<file path="config.mk">
export PLATFORM = ihp-sg13g2
export DESIGN_NAME = bch_enc_sched
export DESIGN_NICKNAME = d
export VERILOG_FILES = /design/src/rtl/bch_enc_sched.sv
export SDC_FILE = /design/constraint.sdc
export NUM_CORES = 1
export LEC_CHECK = 0
export BUFFER_PORTS_ARGS = -buffer_cell sg13g2_buf_2
export CORE_ASPECT_RATIO = 1.75
export CORE_UTILIZATION = 55
export DETAILED_ROUTE_END_ITERATION = 8
export GPL_TIMING_DRIVEN = 0
export PLACE_DENSITY = 0.84
export SLEW_MARGIN = 20
export SYNTH_ARGS = -nofsm -noshare
export SYNTH_HDL_FRONTEND = slang
export SYNTH_SLANG_ARGS = --single-unit
</file>
<file path="constraint.sdc">
create_clock -name clk -period 1.3 [get_ports clk]
set_clock_uncertainty 0.15 [all_clocks]
set_input_delay 0.13 -clock clk [delete_from_list [all_inputs] [get_ports clk]]
set_output_delay 0.13 -clock clk [all_outputs]
set_load 0.02 [all_outputs]
</file>
<file path="src/rtl/bch_enc_sched.sv">
// Round-robin sequencer sharing one serial BCH(63,56) LFSR engine between two requesters.
// Shifts {HDR, msg} MSB-first into the engine, then returns {HDR, msg, parity}.
`timescale 1ns/1ps
module bch_enc_sched #(
    parameter int unsigned MSG_W  = 32,
    parameter logic [23:0] HDR    = 24'h555555,
    parameter int unsigned INFO_W = 56,
    parameter int unsigned PAR_W  = 7
) (
    input  logic                      clk,
    input  logic                      rst_n,
    input  logic                      req0_valid,
    input  logic [MSG_W-1:0]          req0_msg,
    output logic                      req0_ready,
    input  logic                      req1_valid,
    input  logic [MSG_W-1:0]          req1_msg,
    output logic                      req1_ready,
    output logic                      eng_clr,
    output logic                      eng_shift,
    output logic                      eng_bit,
    input  logic [PAR_W-1:0]          eng_parity,
    output logic                      cw_valid,
    output logic [INFO_W+PAR_W-1:0]   cw_data,
    output logic                      cw_id,
    input  logic                      cw_ready,
    output logic                      busy
);

    typedef enum logic [2:0] {StIdle, StLoad, StShift, StCapture, StOut} state_e;

    state_e                    state_q, state_d;
    logic                      last_q, last_d;
    logic [INFO_W-1:0]         shreg_q, shreg_d;
    logic [INFO_W-1:0]         info_q, info_d;
    logic [5:0]                cnt_q, cnt_d;
    logic [INFO_W+PAR_W-1:0]   cw_data_q, cw_data_d;
    logic                      cw_id_q, cw_id_d;
    logic                      grant;
    logic                      idle;

    assign idle = (state_q == StIdle);

    // Contention goes to whoever was not served last; last_q resets to 1 so req0 wins first.
    always_comb begin
        grant = 1'b0;
        if (req0_valid && req1_valid) begin
            grant = ~last_q;
        end else if (req1_valid) begin
            grant = 1'b1;
        end
    end

    assign req0_ready = idle & ~grant & req0_valid;
    assign req1_ready = idle &  grant & req1_valid;

    always_comb begin
        state_d   = state_q;
        last_d    = last_q;
        shreg_d   = shreg_q;
        info_d    = info_q;
        cnt_d     = cnt_q;
        cw_data_d = cw_data_q;
        cw_id_d   = cw_id_q;
        case (state_q)
            StIdle: begin
                if (req0_ready || req1_ready) begin
                    shreg_d = {HDR, (grant ? req1_msg : req0_msg)};
                    info_d  = {HDR, (grant ? req1_msg : req0_msg)};
                    cw_id_d = grant;
                    last_d  = grant;
                    state_d = StLoad;
                end
            end
            StLoad: begin
                cnt_d   = 6'(INFO_W - 1);
                state_d = StShift;
            end
            StShift: begin
                shreg_d = shreg_q << 1;
                if (cnt_q == 6'd0) begin
                    state_d = StCapture;
                end else begin
                    cnt_d = cnt_q - 6'd1;
                end
            end
            StCapture: begin
                cw_data_d = {info_q, eng_parity};
                state_d   = StOut;
            end
            StOut: begin
                if (cw_ready) begin
                    state_d = StIdle;
                end
            end
            default: state_d = StIdle;
        endcase
    end

    always_ff @(posedge clk or negedge rst_n) begin
        if (!rst_n) begin
            state_q   <= StIdle;
            last_q    <= 1'b1;
            shreg_q   <= '0;
            info_q    <= '0;
            cnt_q     <= '0;
            cw_data_q <= '0;
            cw_id_q   <= 1'b0;
        end else begin
            state_q   <= state_d;
            last_q    <= last_d;
            shreg_q   <= shreg_d;
            info_q    <= info_d;
            cnt_q     <= cnt_d;
            cw_data_q <= cw_data_d;
            cw_id_q   <= cw_id_d;
        end
    end

    assign eng_clr   = (state_q == StLoad);
    assign eng_shift = (state_q == StShift);
    assign eng_bit   = eng_shift & shreg_q[INFO_W-1];
    assign cw_valid  = (state_q == StOut);
    assign busy      = ~idle;
    assign cw_data   = cw_data_q;
    assign cw_id     = cw_id_q;

endmodule

</file>
[Word level (Yosys, flattened, before mapping)]
Index checks and enable logic that the tools add are counted.
Storage, ports and cells
  flip-flop bits (word level): 140
  input port bits: 76
  output and inout port bits: 71
Cells by class
  add/sub/neg operators: 1
  equal/unequal tests: 8
  muxes and demuxes: 11
  bitwise operators: 8
  reductions and logical operators: 10
Operators by type and width (count)
  one-hot mux 56 bit (2 select lines): 1
  2-to-1 mux 56 bit: 1
  2-to-1 mux 32 bit: 1
  one-hot mux 3 bit (5 select lines): 1
  one-hot mux 6 bit (2 select lines): 1
  2-to-1 mux 3 bit: 3
  == test 3 x 2 -> 1 bit (second input constant): 2
  zero test 6 bit: 1
  2-to-1 mux 6 bit: 1
  inequality test 2 x 1 -> 1 bit (second input constant): 3
  AND reduction 2 bit: 3
  subtractor 6 x 1 -> 6 bit (second input constant): 1
  bitwise AND 1 bit: 5
  nonzero test 2 bit: 2
  == test 3 x 1 -> 1 bit (second input constant): 1
  == test 3 bit (second input constant): 1
  zero test 3 bit: 1
  inverter 1 bit: 3
  AND reduction 3 bit: 1
  2-to-1 mux 1 bit: 2
  inequality test 2 bit (second input constant): 1
  logical AND 1 bit: 1
  logical OR 1 bit: 1

[Depth between registers and ports, before layout]
Gate-level depths: netlist of the first run.
  depth after elaboration: 8
  mapped depth: 8
  gate-level depth less buffers: 5

[Worst setup path after synthesis of the first run]
No wires, ideal clock.
  path kind: register to output
  start: reg state_q[0]
  end: out eng_bit
  arrival time: 0.813 ns
  path slack: 0.207 ns
  stages on the path, launching flop included: 8
  path through: dfrbpq_1 nor2_2 nand2_1 buf_4 inv_4 buf_8 buf_2 and2_1
Between the ends
  word-level cells in the longest chain between the ends: 2
RTL lines
  start, declared: RTL line 31  | state_e state_q, state_d;
  start signal, assigned: RTL line 101  | state_q <= StIdle;
  start signal, assigned: RTL line 109  | state_q <= state_d;
  == test 3 x 2 -> 1 bit: RTL line 120  | assign eng_shift = (state_q == StShift);
  named net eng_shift: RTL line 19  | output logic eng_shift,
  bitwise AND 1 bit: RTL line 121  | assign eng_bit = eng_shift & shreg_q[INFO_W-1];
  end, declared: RTL line 20  | output logic eng_bit,
The timed path passes the listed nets, and every way through them passes these cells.

[Worst setup path in the final report of the first run]
  start: reg last_q
  end: out req1_ready
Between the ends
  word-level cells in the longest chain between the ends: 4
RTL lines
  start, declared: RTL line 32  | logic last_q, last_d;
  start signal, assigned: RTL line 110  | last_q <= last_d;
  inverter 1 bit: RTL line 47  | grant = ~last_q;
  2-to-1 mux 1 bit: RTL line 46  | if (req0_valid && req1_valid) begin
  bitwise AND 1 bit (2 in a row): RTL line 54  | assign req1_ready = idle & grant & req1_valid;
  end, declared: RTL line 17  | output logic req1_ready,
No other way between the ends.

==> run summary, run 1 <==
The clock sink total is 140. TritonCTS built the clock tree. Entering global routing, the biggest net connects 17 pins.

The final cycle utilization of the critical path came out at 123.4%. Once detail routing completed, the nets flagged for antenna violations numbered 0. During I/O placement, the number of pins put on the boundary was ~150.

The well-tap cell count is 0. The die covers between 30000 and 40000 sq um. The maximum buffer depth of the clock tree is 3. The number of iterations in the first detailed-routing pass came out at 4. The largest single stage delay on the critical path is ~0.20 ns.

The critical path goes through nand2b_2 > buf_2 > nand2_2 > buf_2 > buf_16 > nor2_2 > buf_8. The synthesized netlist occupies a cell area of approximately 12000 sq um. The area growth from synthesis to layout is 58.28%. The number of instances in the synthesized netlist is approximately 630. The final layout contains approximately 1100 nets.

Buffers placed on the I/O ports in this run total between 100 and 150. The peak clock frequency supported by timing is around 620 MHz. Setup violations remaining at the end of the flow were counted as roughly 110. The signal arrival time at the worst endpoint came out at between 1 and 1.5 ns.

The initial antenna violation count is 0. The transition time of the tightest slew-check pin is 0.3330 ns. The shortest clock period the worst path allows after layout is 1.604 ns.

The worst setup path category is reg -> out. The region available for standard cell placement spans ~21000 sq um. The synthesis-stage register bit count is 140. Setup repair after global routing could not meet its margin everywhere. The synthesized area divided by synthesized cell count came out at about 19 sq um.

The cell type with the highest aggregate area in the netlist is dfrbpq_1. Routability-driven placement finished with a final weighted congestion of between 0.5 and 0.6. The fraction of layout cells with a size suffix above 1 came out at between 30% and 40%. The most common cell type on the critical path is buf_2.

The count of placed standard cells including taps came out at roughly 850. The total congestion overflow came out at 0. The level count of the clock H-tree came out at 5. The max-slew violation count came out at 0. The later-pin clock latency in the skew report is around 0.38 ns. STA classifies the critical path endpoint as a primary output. Of the synthesized area, sequential elements account for between 50% and 60%.

STA classifies the critical path startpoint as a register. The clock root buffer is buf_8. The flow ran to the end, but the final reports show violations.

For this run, the number of Yosys warnings is 1. The data required time at the worst endpoint is ~1 ns. The via count of the first global-routing pass is between 6000 and 7000.

The non-filler instance count after layout came out at between 1000 and 1500. Clock-pin slew was measured on the worst setup and hold paths at roughly 0.030 ns. The number of buffer and inverter instances along the worst setup path is 4. Across every metal layer, demand over resource in global routing totals 14.81%. The die extent in y is 229.4 um. The analysis attributes to cell leakage a power of around 420 nW. The final HPWL from detailed placement is roughly 22000 um. The max-fanout violation count came out at 1. The first global-routing pass estimated 54190 um of wire. In this run the horizontal extent of the chip is 146.1 um. The total power per unit cell area came out at 1321 nW/um^2. The number of distinct library cell variants in the gate-level netlist after synthesis is 29. Ranked by total cell area, the synthesized netlist is headed by dfrbpq_1 (58%), o21ai_1 (7.9%), mux2_1 (6.4%), a22oi_1 (5.2%), nand2_1 (4.4%). The count of routing violations after the opening detailed-route iteration came out at between 1000 and 1500. Leaving out fill and tap cells, the most frequent cell in the layout is buf_2.

The final reports fail on max-fanout violations, negative setup slack. The number of placement rows is between 50 and 60. The number of endpoints with negative hold slack in the final report is 0. IR analysis of the VDD net gives a maximum drop of approximately 25 mV. The number of buffers added by the clock tree synthesis step is around 50. Prior to clock tree synthesis, the placed netlist has a worst setup slack of -0.5986 ns.

The final worst-path setup slack came out at -0.3039 ns. The tightest min-delay check is of the in -> reg type. The via total after detailed routing came out at ~7900. The cell with the biggest individual delay on the critical path is dfrbpq_2. The number of max-capacitance violations reported is 0.

The diode insertion count for antenna repair came out at 0. In the routed layout, each cell is associated on average with a via count of approximately 7.5. The final wirelength is around 45000 um. The number of remaining DRC errors is 0.

The synthesized design devotes to its leading area cell type between 50% and 60% of total area. The setup check on the worst reg-to-reg path leaves a slack of -0.24 ns. The relative slew slack is 86.72%. Once the floorplan was initialized, standard cells occupied about 56% of the core. The critical-path maximum fanout is 8.

In the layout the commonest cells are buf_2 (155), dfrbpq_1 (136), buf_1 (103), o21ai_1 (103), dlygate4sd3_1 (74). In this design, the largest share of critical-path delay is due to buffers and inverters. The average wire per standard cell came out at between 40 and 50 um.
## timing repair
item                                   in CTS  in global routing
pin swaps                                  74                 58
endpoints found under the hold margin      76                  0
hold buffers                               74                  0
gates resized for setup                   115                134
setup endpoints to repair                 119                108
setup buffers                              63                 40
## worst reg2reg max path, stage by stage, from the launching register on
cell and delay (ns):
dfrbpq_2 0.23, nor2_2 0.10, nand2_2 0.12, inv_8 0.04, buf_16 0.07, buf_2 0.07, buf_8 0.07, buf_16 0.07
buf_16 0.07, buf_16 0.07, buf_16 0.07, buf_1 0.07, a221oi_1 0.05, o21ai_1 0.14
## kinds of logic after synthesis
| group | count (synthesis) | synth area share [%] |
|---|---|---|
| AOI/OAI and AO/OA | 193 | 17.05 |
| buffers and inverters | 121 | 9.259 |
| DFF | 140 | 57.76 |
| muxes | 42 | 6.417 |
| other | 1 | 0.06112 |
| and+or+nand+nor | 134 | 9.458 |
## cell type report
class	count	area, sq um
Buffer	68	1165
Clock buffer	49	1504
Clock inverter	12	65.32
Fill cell	465	2484
Inverter	44	257.6
Multi-Input combinational cell	369	3970
Sequential cell	140	6866
Tie cell	12	87.09
Timing Repair Buffer	349	4884
## layer usage
metal	up-vias	wire length, um	track usage (%)
Metal4	24	8293	3.181
Metal3	917	15830	18.19
Metal2	3807	20970	41.39
Metal5	-	92	0
Metal1	3111	-	-
## registers in the layout, summed over array words and instances (netlist names)
| register | cells |
|---|---|
| state_q | 3 |
| cnt_q | 6 |
| last_q | 1 |
| shreg_q | 56 |
| cw_data | 40 |
| cw_id | 1 |
| info_q | 33 |
## power breakdown
group	switching (W)	internal, W
Combinational	0.00478	0.00510
Clock	0.00179	0.00368
Sequential	0.000929	0.00855
Total	0.00750	0.0173
## Yosys cell counts (all sizes together)
library cell and instances:
nand3 2, nor3 4, or2 2, nand2b 6, and2 34, buf 77
a21oi 1, mux2 42, a221oi 31, nand3b 1, nand2 73, dfrbpq 140
nor4 2, tielo 1, o21ai 103, a22oi 57, nor2b 2, a21o 1
nor2 8, inv 44
## worst paths after layout
kind | cells after the start | end | startpoint
worst max register to register | 13 | shreg_q[12] | state_q[0]
max in group asynchronous | 5 | cw_data[16] | rst_n
worst max-delay path | 7 | req1_ready | last_q
min in group asynchronous | 2 | shreg_q[7] | rst_n
worst min-delay path | 4 | info_q[17] | req1_valid
worst min register to register | 2 | info_q[26] | info_q[26]
## stage by stage
stage | TNS, ns | cell area [sq um] | utilization (%) | total power [W] | hold slack (ns)
CTS | -8.671 | 17600 | 82.68 | 0.02146 | 0.0004177
global route | -18.57 | 18800 | 88.33 | 0.02540 | 0.04884
global placement | -112.56 | 13160 | 61.85 | 0.01416 | 0.1217
detailed placement | -32.47 | 13690 | 64.31 | 0.01478 | 0.1247
floorplan | 0 | 11960 | - | 0.01261 | 0.06145
finish | -12.38 | 18800 | 88.33 | 0.02483 | 0.06519
No activity file was read; power rests on OpenSTA's default activity.
==> run 2, diff against run 1 <==
- CORE_UTILIZATION: 55 -> 35
- PLACE_DENSITY: 0.84 -> 0.58
==> run summary, run 2 (same netlist as run 1, synthesis figures left out) <==
The flow ran to the end, but the final reports show violations. The final reports fail on max-fanout violations, negative setup slack. The overall routing resource usage came out at 8.588% (-6.2 points). The signal arrival time at the worst endpoint came out at 1.56 ns (+0.24 ns).

The final cycle utilization of the critical path came to 113.9% (-9.5 points). The final HPWL from detailed placement is 22610 um (+1.0%). The core area came out at 33560 sq um (+58%). The later-pin clock latency in the skew report is 0.37 ns (about the same).

The worst hold path belongs to the class in -> reg. The largest net degree at the start of global routing is 17 (unchanged). The Metal2 routing resource usage after global routing came out at 23.89% (-18 points).

The maximum vdd drop came out at 11.17 mV (-56%). The peak clock frequency supported by timing is 675.2 MHz (+8.3%). The die footprint came out at 48560 sq um (+45%). The post-route total power came out at 0.02279 W (-8.2%). The worst setup path is captured at a register. The global placement routability congestion is 0.5349 (-4.4%).

The net switching fraction of the power came to 25.84% (-4.4 points). The die extent in y is 278.7 um (+21%). The worst slack at placement is -0.6068 ns (-0.008228 ns). The total congestion overflow came out at 0 (unchanged). The number of max-capacitance violations reported is 0 (unchanged). The final wirelength came out at 31380 um (-31%). The critical-path maximum fanout is 8 (unchanged). The number of top-level pins is 147 (unchanged). The maximum buffer depth of the clock tree came out at 3 (unchanged).

The layout overhead on the synthesized area came out at 56.97%. The data required time at the worst endpoint came out at 1.38 ns (+0.36 ns). The via total after detailed routing is 6298 (-20%). The total power per unit cell area came out at 1222 nW/um^2 (-7.5%). The largest register by flop count is shreg_q. The clock tree from TritonCTS is built. The number of remaining DRC errors came to 0 (unchanged). The internal power came out at 0.01690 W (-2.5%). The relative slew slack came out at 88.87% (+2.2 points). The leakage power figure came out at 1139 nW (+170%). The shortest clock period the worst path allows after layout came out at 1.481 ns (-0.1229 ns). The relative contribution of sequential cells to total power was 40.1% (+1.9 points). The final worst-path setup slack is -0.1810 ns (+0.1229 ns).

Metal2 is the most crowded layer. The via count of the first global-routing pass came out at 6308 (-8.8%). The reg-to-reg setup timing slack is -0.18 ns (+0.06 ns).

The final cell utilization of the core came out at 55.55% (-33 points). The Metal3 capacity usage during global routing came out at 11.15% (-7.0 points). The count of routing violations after the opening detailed-route iteration is 424 (-58%). Leaving out fill and tap cells, the most frequent cells in the layout are buf_2 (160), dfrbpq_1 (136), o21ai_1 (103), buf_1 (93), dlygate4sd3_1 (73). The width of the chip was 174.3 um (+19%).

The number of routed nets with antenna violations came out at 0 (unchanged). The part of the power in the clock network came out at 23.0% (+1.0 points). The clock slew at the register clock pins of the worst setup and hold paths is 0.03 ns (about the same). The cell sitting at the root of the clock tree is a buf_8. The fraction of layout cells with a size suffix above 1 came to 31.57% (+0.99 points). The max-fanout violation count came out at 1 (unchanged). The setup TNS came out at -4.972 ns (+7.413 ns). The Metal4 capacity usage during global routing is 1.055% (-2.1 points). The worst setup path is launched from a register.

The commonest non-fill, non-tap cell in the layout is buf_2. The wire length of the first global-routing pass is 46020 um (-15%). The level count of the clock H-tree is 5 (unchanged). The final number of setup-violating endpoints came out at 67 (-40%). The max-slew violation count came out at 0 (unchanged).

The layout net count came out at 1108 (-0.090%). The net switching power came out at 0.005888 W (-22%). The transition time of the tightest slew-check pin is 0.2790 ns (-0.05407 ns). The clock sink total came out at 140 (unchanged).

The combinational cell fraction of total power came to 36.8% (-3.0 points). The number of vias per cell after detailed routing is 6.044 (-20%). The number of iterations in the first detailed-routing pass is 4 (unchanged). The quantity of I/O buffers inserted on ports is 133 (unchanged). The number of endpoints with negative hold slack in the final report was 0 (unchanged).

The initial antenna violation count is 0 (unchanged). The flip-flop count of the largest register after layout came out at 56 (unchanged). The critical path in this run is classified as reg -> reg.

The number of buffers added by the clock tree synthesis step is 49 (unchanged). The well-tap cell count was 0 (unchanged). Setup repair after global routing could not meet its margin everywhere. The effective utilization at floorplan came out at 35.39% (-20 points).

The diode insertion count for antenna repair is 0 (unchanged). The number of placement rows is 64 (+25%). The average wire per standard cell was 30.12 um (-30%).

The minimum hold slack is 0.03521 ns (-0.02998 ns).
run 2: changes by cell type in the layout (fill, tap and decap cells not counted), moves of 2 or more:
cell | previous run | this run
buf_1 | 103 | 93
buf_16 | 54 | 46
buf_8 | 64 | 71
buf_4 | 16 | 22
buf_2 | 155 | 160
inv_1 | 54 | 52
inv_2 | 0 | 2
nand2_1 | 62 | 64
nand2_2 | 11 | 9
run 2: worst paths after layout:
kind | startpoint | end | depth (start not counted)
worst max-delay path | last_q | shreg_q[28] | 10
min in group asynchronous | rst_n | info_q[0] | 3
max in group asynchronous | rst_n | info_q[17] | 6
worst max register to register | last_q | shreg_q[28] | 10
worst min-delay path | req1_msg[16] | shreg_q[16] | 4
worst min register to register | info_q[23] | info_q[23] | 2
run 2: layout make-up:
type | instances | area, sq um
Buffer | 71 | 1138
Clock buffer | 49 | 1504
Clock inverter | 12 | 65.32
Fill cell | 1717 | 14920
Inverter | 44 | 261.3
Multi-Input combinational cell | 369 | 3964
Sequential cell | 140 | 6866
Tie cell | 12 | 87.09
Timing Repair Buffer | 345 | 4757
run 2: power groups by stage:
stage | registers (W) | logic [W] | clock network (W)
detailed placement | 0.00918 | 0.00552 | 0
finish | 0.00915 | 0.00839 | 0.00525
floorplan | 0.00936 | 0.00325 | 0
global route | 0.00930 | 0.00899 | 0.00552
CTS | 0.00915 | 0.00685 | 0.00530
global placement | 0.00919 | 0.00512 | 0
run 2: per-layer routing:
metal	routed length [um]	up-vias
Metal1	-	3121
Metal2	17340	2903
Metal3	11700	272
Metal4	2345	2
Metal5	1	-
run 2: worst max-delay path, cell delays in order, from the launching register on:
cell	delay [ns]
dfrbpq_2	0.18
nand2b_2	0.10
buf_8	0.08
nand2_2	0.08
buf_8	0.11
buf_8	0.08
buf_16	0.07
buf_16	0.07
buf_16	0.07
a221oi_1	0.24
o21ai_1	0.13
run 2: repair_timing:
action                     in CTS  in global routing
hold endpoints to repair       75                  0
resized for setup             116                131
setup endpoints to repair     119                109
setup buffers                  51                 31
hold buffers                   73                  0
pin swaps                      23                 81
run 2: stage by stage:
stage	std cells	instance area, sq um
after floorplan	642	11960
after global placement	775	13160
after detailed placement	848	13690
after CTS	1028	17580
after global routing	1042	18640
final	1042	18640
==> run 3, diff against run 2 <==
- ABC_AREA: unset -> 1
- CORE_MARGIN: unset -> 35
- PLACE_DENSITY: 0.58 -> 0.57
==> run summary, run 3 <==
The clock slew at the register clock pins of the worst setup and hold paths was 0.03 ns (about the same). The wire length of the first global-routing pass came to 49400 um (+7.4%). The later-pin clock latency in the skew report is 0.37 ns (about the same). The commonest non-fill, non-tap cell in the layout is nand2_1. The worst hold endpoint is last_q. The hold buffer count at CTS came out at 74 (+1.4%). The die extent in y came to 322.3 um (+16%). The number of vias per cell after detailed routing is 5.477 (-9.4%). The internal power is 0.01865 W (+10%). The clock sink total is 140 (unchanged). Setup repair after global routing could not meet its margin everywhere. The max-slew violation count came out at 0 (unchanged). The transition time of the tightest slew-check pin is 0.2400 ns (-0.03899 ns).

The initial antenna violation count came to 0 (unchanged). The overall routing resource usage came out at 6.505% (-2.1 points). The number of instances in the synthesized netlist is 791 (+25%). The max-fanout violation count is 1 (unchanged). The net switching power came to 0.007128 W (+21%). The critical-path maximum fanout came out at 7 (-1). The final worst-path setup slack came out at -0.2387 ns (-0.05776 ns). The amount of wire on Metal4 after detailed routing came out at 2220 um (-5.3%).

The fraction of layout cells with a size suffix above 1 came out at 32.97% (+1.4 points). The largest net degree at the start of global routing is 17 (unchanged). The relative slew slack is 90.43% (+1.6 points). The final HPWL from detailed placement is 25160 um (+11%). The number of placement rows came to 66 (+3.1%). The area share of the largest cell type after synthesis came out at 53.87% (-3.9 points). The count of routing violations after the opening detailed-route iteration was 417 (-1.7%). Ranked by flip-flop count, first place goes to shreg_q. The number of iterations in the first detailed-routing pass came out at 4 (unchanged). The data required time at the worst endpoint came out at 1.38 ns (about the same). The core area came out at 35930 sq um (+7.1%). The routed length on Metal2 came out at 19560 um (+13%). The peak clock frequency supported by timing was 649.9 MHz (-3.8%). The reg-to-reg setup timing slack is -0.24 ns (-0.06 ns). The minimum hold slack came out at -0.008594 ns (-0.04380 ns). The min-delay analysis places its worst path in the category in -> reg. The well-tap cell count came out at 0 (unchanged). The final reports fail on negative hold slack, max-fanout violations, negative setup slack. The synthesized area divided by synthesized cell count is 16.10 sq um (-14%). The flow ran to the end, but the final reports show violations. The depth of the worst hold-timing path came to 5 (+1). The library cells used most frequently in the layout, excluding fill and tap cells, are nand2_1 (176), buf_2 (156), dfrbpq_1 (138), inv_1 (106), buf_1 (89). The total power per unit cell area came to 1328 nW/um^2 (+8.6%). The top flip-flop cell by instance count after synthesis is dfrbpq_1.

The number of routed nets with antenna violations is 0 (unchanged). The commonest cells after synthesis are nand2_1 (191), dfrbpq_1 (140), inv_1 (98), o21ai_1 (81), nand2_2 (70). The worst slack at placement came out at -0.8483 ns (-0.2415 ns). The quantity of I/O buffers inserted on ports came out at 134 (+0.75%). The endpoint identified for the worst register-to-register timing path is shreg_q[33]. The type of destination of the critical path is a register. The part of the power in the clock network is 20.4% (-2.6 points). The number of top-level pins came out at 147 (unchanged). The layout net count was 1270 (+15%). The number of max-capacitance violations reported is 0 (unchanged). The launch instance of the worst min-delay path is req0_valid.

In this run the worst setup path begins at state_q[0]. The worst setup path is launched from a register. The net switching fraction of the power came out at 27.65% (+1.8 points).

The final wirelength was 34500 um (+9.9%). The shortest clock period the worst path allows after layout came to 1.539 ns (+0.05776 ns). TritonCTS built the clock tree. The worst register-to-register path begins at state_q[0]. The maximum buffer depth of the clock tree came to 3 (unchanged). The number of endpoints with negative hold slack in the final report was 1 (+1). The wire length on Metal3 is 12720 um (+8.7%). The area of the mapped netlist is 12730 sq um (+7.2%).

The number of distinct library cell variants in the gate-level netlist after synthesis is 28 (-3.4%). The final cycle utilization of the critical path came out at 118.4% (+4.4 points). The most common cell in the synthesized netlist is nand2_1. CTS placed an instance of buf_8 at the clock tree root.

The via count of the first global-routing pass is 6563 (+4.0%). The number of cells on the worst reg-to-reg path came out at 14 (+4). The share of the yosys chip area belonging to registers is 53.87% (-3.9 points). The setup TNS is -15.77 ns (-10.80 ns). The number of buffers added by the clock tree synthesis step is 49 (unchanged).

The maximum vdd drop is 18.10 mV (+62%). The number of remaining DRC errors is 0 (unchanged). The total congestion overflow came to 0 (unchanged).

The critical path in this run is classified as reg -> reg. The die footprint came out at 69030 sq um (+42%). The synthesis-stage register bit count came out at 140 (unchanged). The effective utilization at floorplan came out at 35.44% (+0.048 points). The number of warnings issued by yosys came out at 1 (unchanged). The diode insertion count for antenna repair is 0 (unchanged). The via total after detailed routing came to 6594 (+4.7%). The width of the chip came out at 214.2 um (+23%). The signal arrival time at the worst endpoint is 1.62 ns (+0.06 ns).

Summed over all instances, the cell type with the most area after synthesis is dfrbpq_1. By area the synthesized netlist is led by dfrbpq_1 (54%), nand2_1 (11%), nand2_2 (6.0%), o21ai_1 (5.8%), nand3_1 (4.8%). The combinational cell fraction of total power came to 43.6% (+6.8 points). The average wire per standard cell came out at 28.65 um (-4.9%). The flip-flop count of the largest register after layout came out at 56 (unchanged). The leakage power figure is 1228 nW (+7.8%). The relative contribution of sequential cells to total power came out at 35.9% (-4.2 points). The level count of the clock H-tree is 5 (unchanged). Compared with the post-synthesis result, the final layout area differs by 52.47%. The final number of setup-violating endpoints is 94 (+40%). The global placement routability congestion came out at 0.5374 (+0.47%).
==> run 3: cell count changes after synthesis, sizes merged, moves of 6 or more <==
cell,change
nand3,+65
buf,-11
o21ai,-22
and2,-34
a221oi,-31
mux2,-35
nand2b,+26
nand4,+6
a22oi,-45
inv,+59
nand2,+188
==> run 3: cells by family after synthesis <==
kind of cell	synth area share, %
AND/OR/NAND/NOR	25.28
buffers and inverters	12.60
AO/OA/AOI/OAI	6.965
other	0.05701
multiplexers	0.9976
flip-flops	53.87
XOR/XNOR	0.2280
==> run 3: metrics by stage <==
| step | std cells | power [W] | cell area, sq um | utilization [%] |
|---|---|---|---|---|
| after floorplan | 802 | 0.01440 | 12810 | - |
| after global placement | 936 | 0.01641 | 14030 | 39.05 |
| after detailed placement | 1003 | 0.01689 | 14510 | 40.40 |
| after CTS | 1182 | 0.02402 | 18310 | 50.95 |
| after global routing | 1204 | 0.02710 | 19410 | 54.04 |
| final | 1204 | 0.02578 | 19410 | 54.04 |
==> run 3: power groups by stage <==
stage / sequential [W] / combinational (W) / clock [W]
floorplan: 0.00951 / 0.00489 / 0
global placement: 0.00930 / 0.00712 / 0
detailed placement: 0.00928 / 0.00761 / 0
CTS: 0.00925 / 0.00946 / 0.00532
global route: 0.00938 / 0.0122 / 0.00552
finish: 0.00926 / 0.0112 / 0.00527
==> run 3: worst max-delay path, cell delays in order (launching register included) <==
cell and delay, ns:
dfrbpq_2 0.19, nor2_2 0.11, buf_8 0.10, buf_1 0.07, nand2_2 0.07, inv_2 0.03, nand3_1 0.09, buf_1 0.09
nand2_2 0.07, buf_16 0.09, buf_16 0.08, buf_16 0.07, buf_1 0.07, nand2_2 0.05, o21ai_1 0.05
==> run 3: what timing repair did <==
item / 4_1_cts / 5_1_grt
resized for setup: 97 / 120
setup buffers: 52 / 36
pin swaps: 17 / 32
setup endpoints to repair: 128 / 158
endpoints found under the hold margin: 72 / 1
==> run 3: worst max-delay path by stage <==
| stage | end | slack (ns) | depth (start not counted) |
|---|---|---|---|
| 3_3_place_gp | shreg_q[11] | -1.02 | 1 |
| 6_report | shreg_q[33] | -0.24 | 14 |
| 5_1_grt | shreg_q[33] | -0.32 | 14 |
| 3_5_place_dp | shreg_q[37] | -0.85 | 13 |
| 4_1_cts | eng_bit | -0.36 | 12 |
| 2_1_floorplan | info_q[30] | 0.12 | 9 |
==> run 3: routing by layer <==
| metal | part of all wire, % | vias up | global-route usage (%) |
|---|---|---|---|
| Metal1 | - | 3384 | - |
| Metal4 | 6.4 | 0 | 0.5431 |
| Metal2 | 57 | 2990 | 18.07 |
| Metal3 | 37 | 220 | 8.474 |
| Metal5 | 0 | - | 0 |
==> run 3: area by class of cell <==
| type | count | area, sq um |
|---|---|---|
| fill | 1985 | 16510 |
| clock inverter | 12 | 65.32 |
| tie | 12 | 87.09 |
| timing repair buffer | 342 | 4676 |
| inverter | 103 | 595.1 |
| clock buffer | 49 | 1504 |
| buffer | 65 | 1285 |
| sequential | 140 | 6862 |
| multi-input combinational | 481 | 4338 |
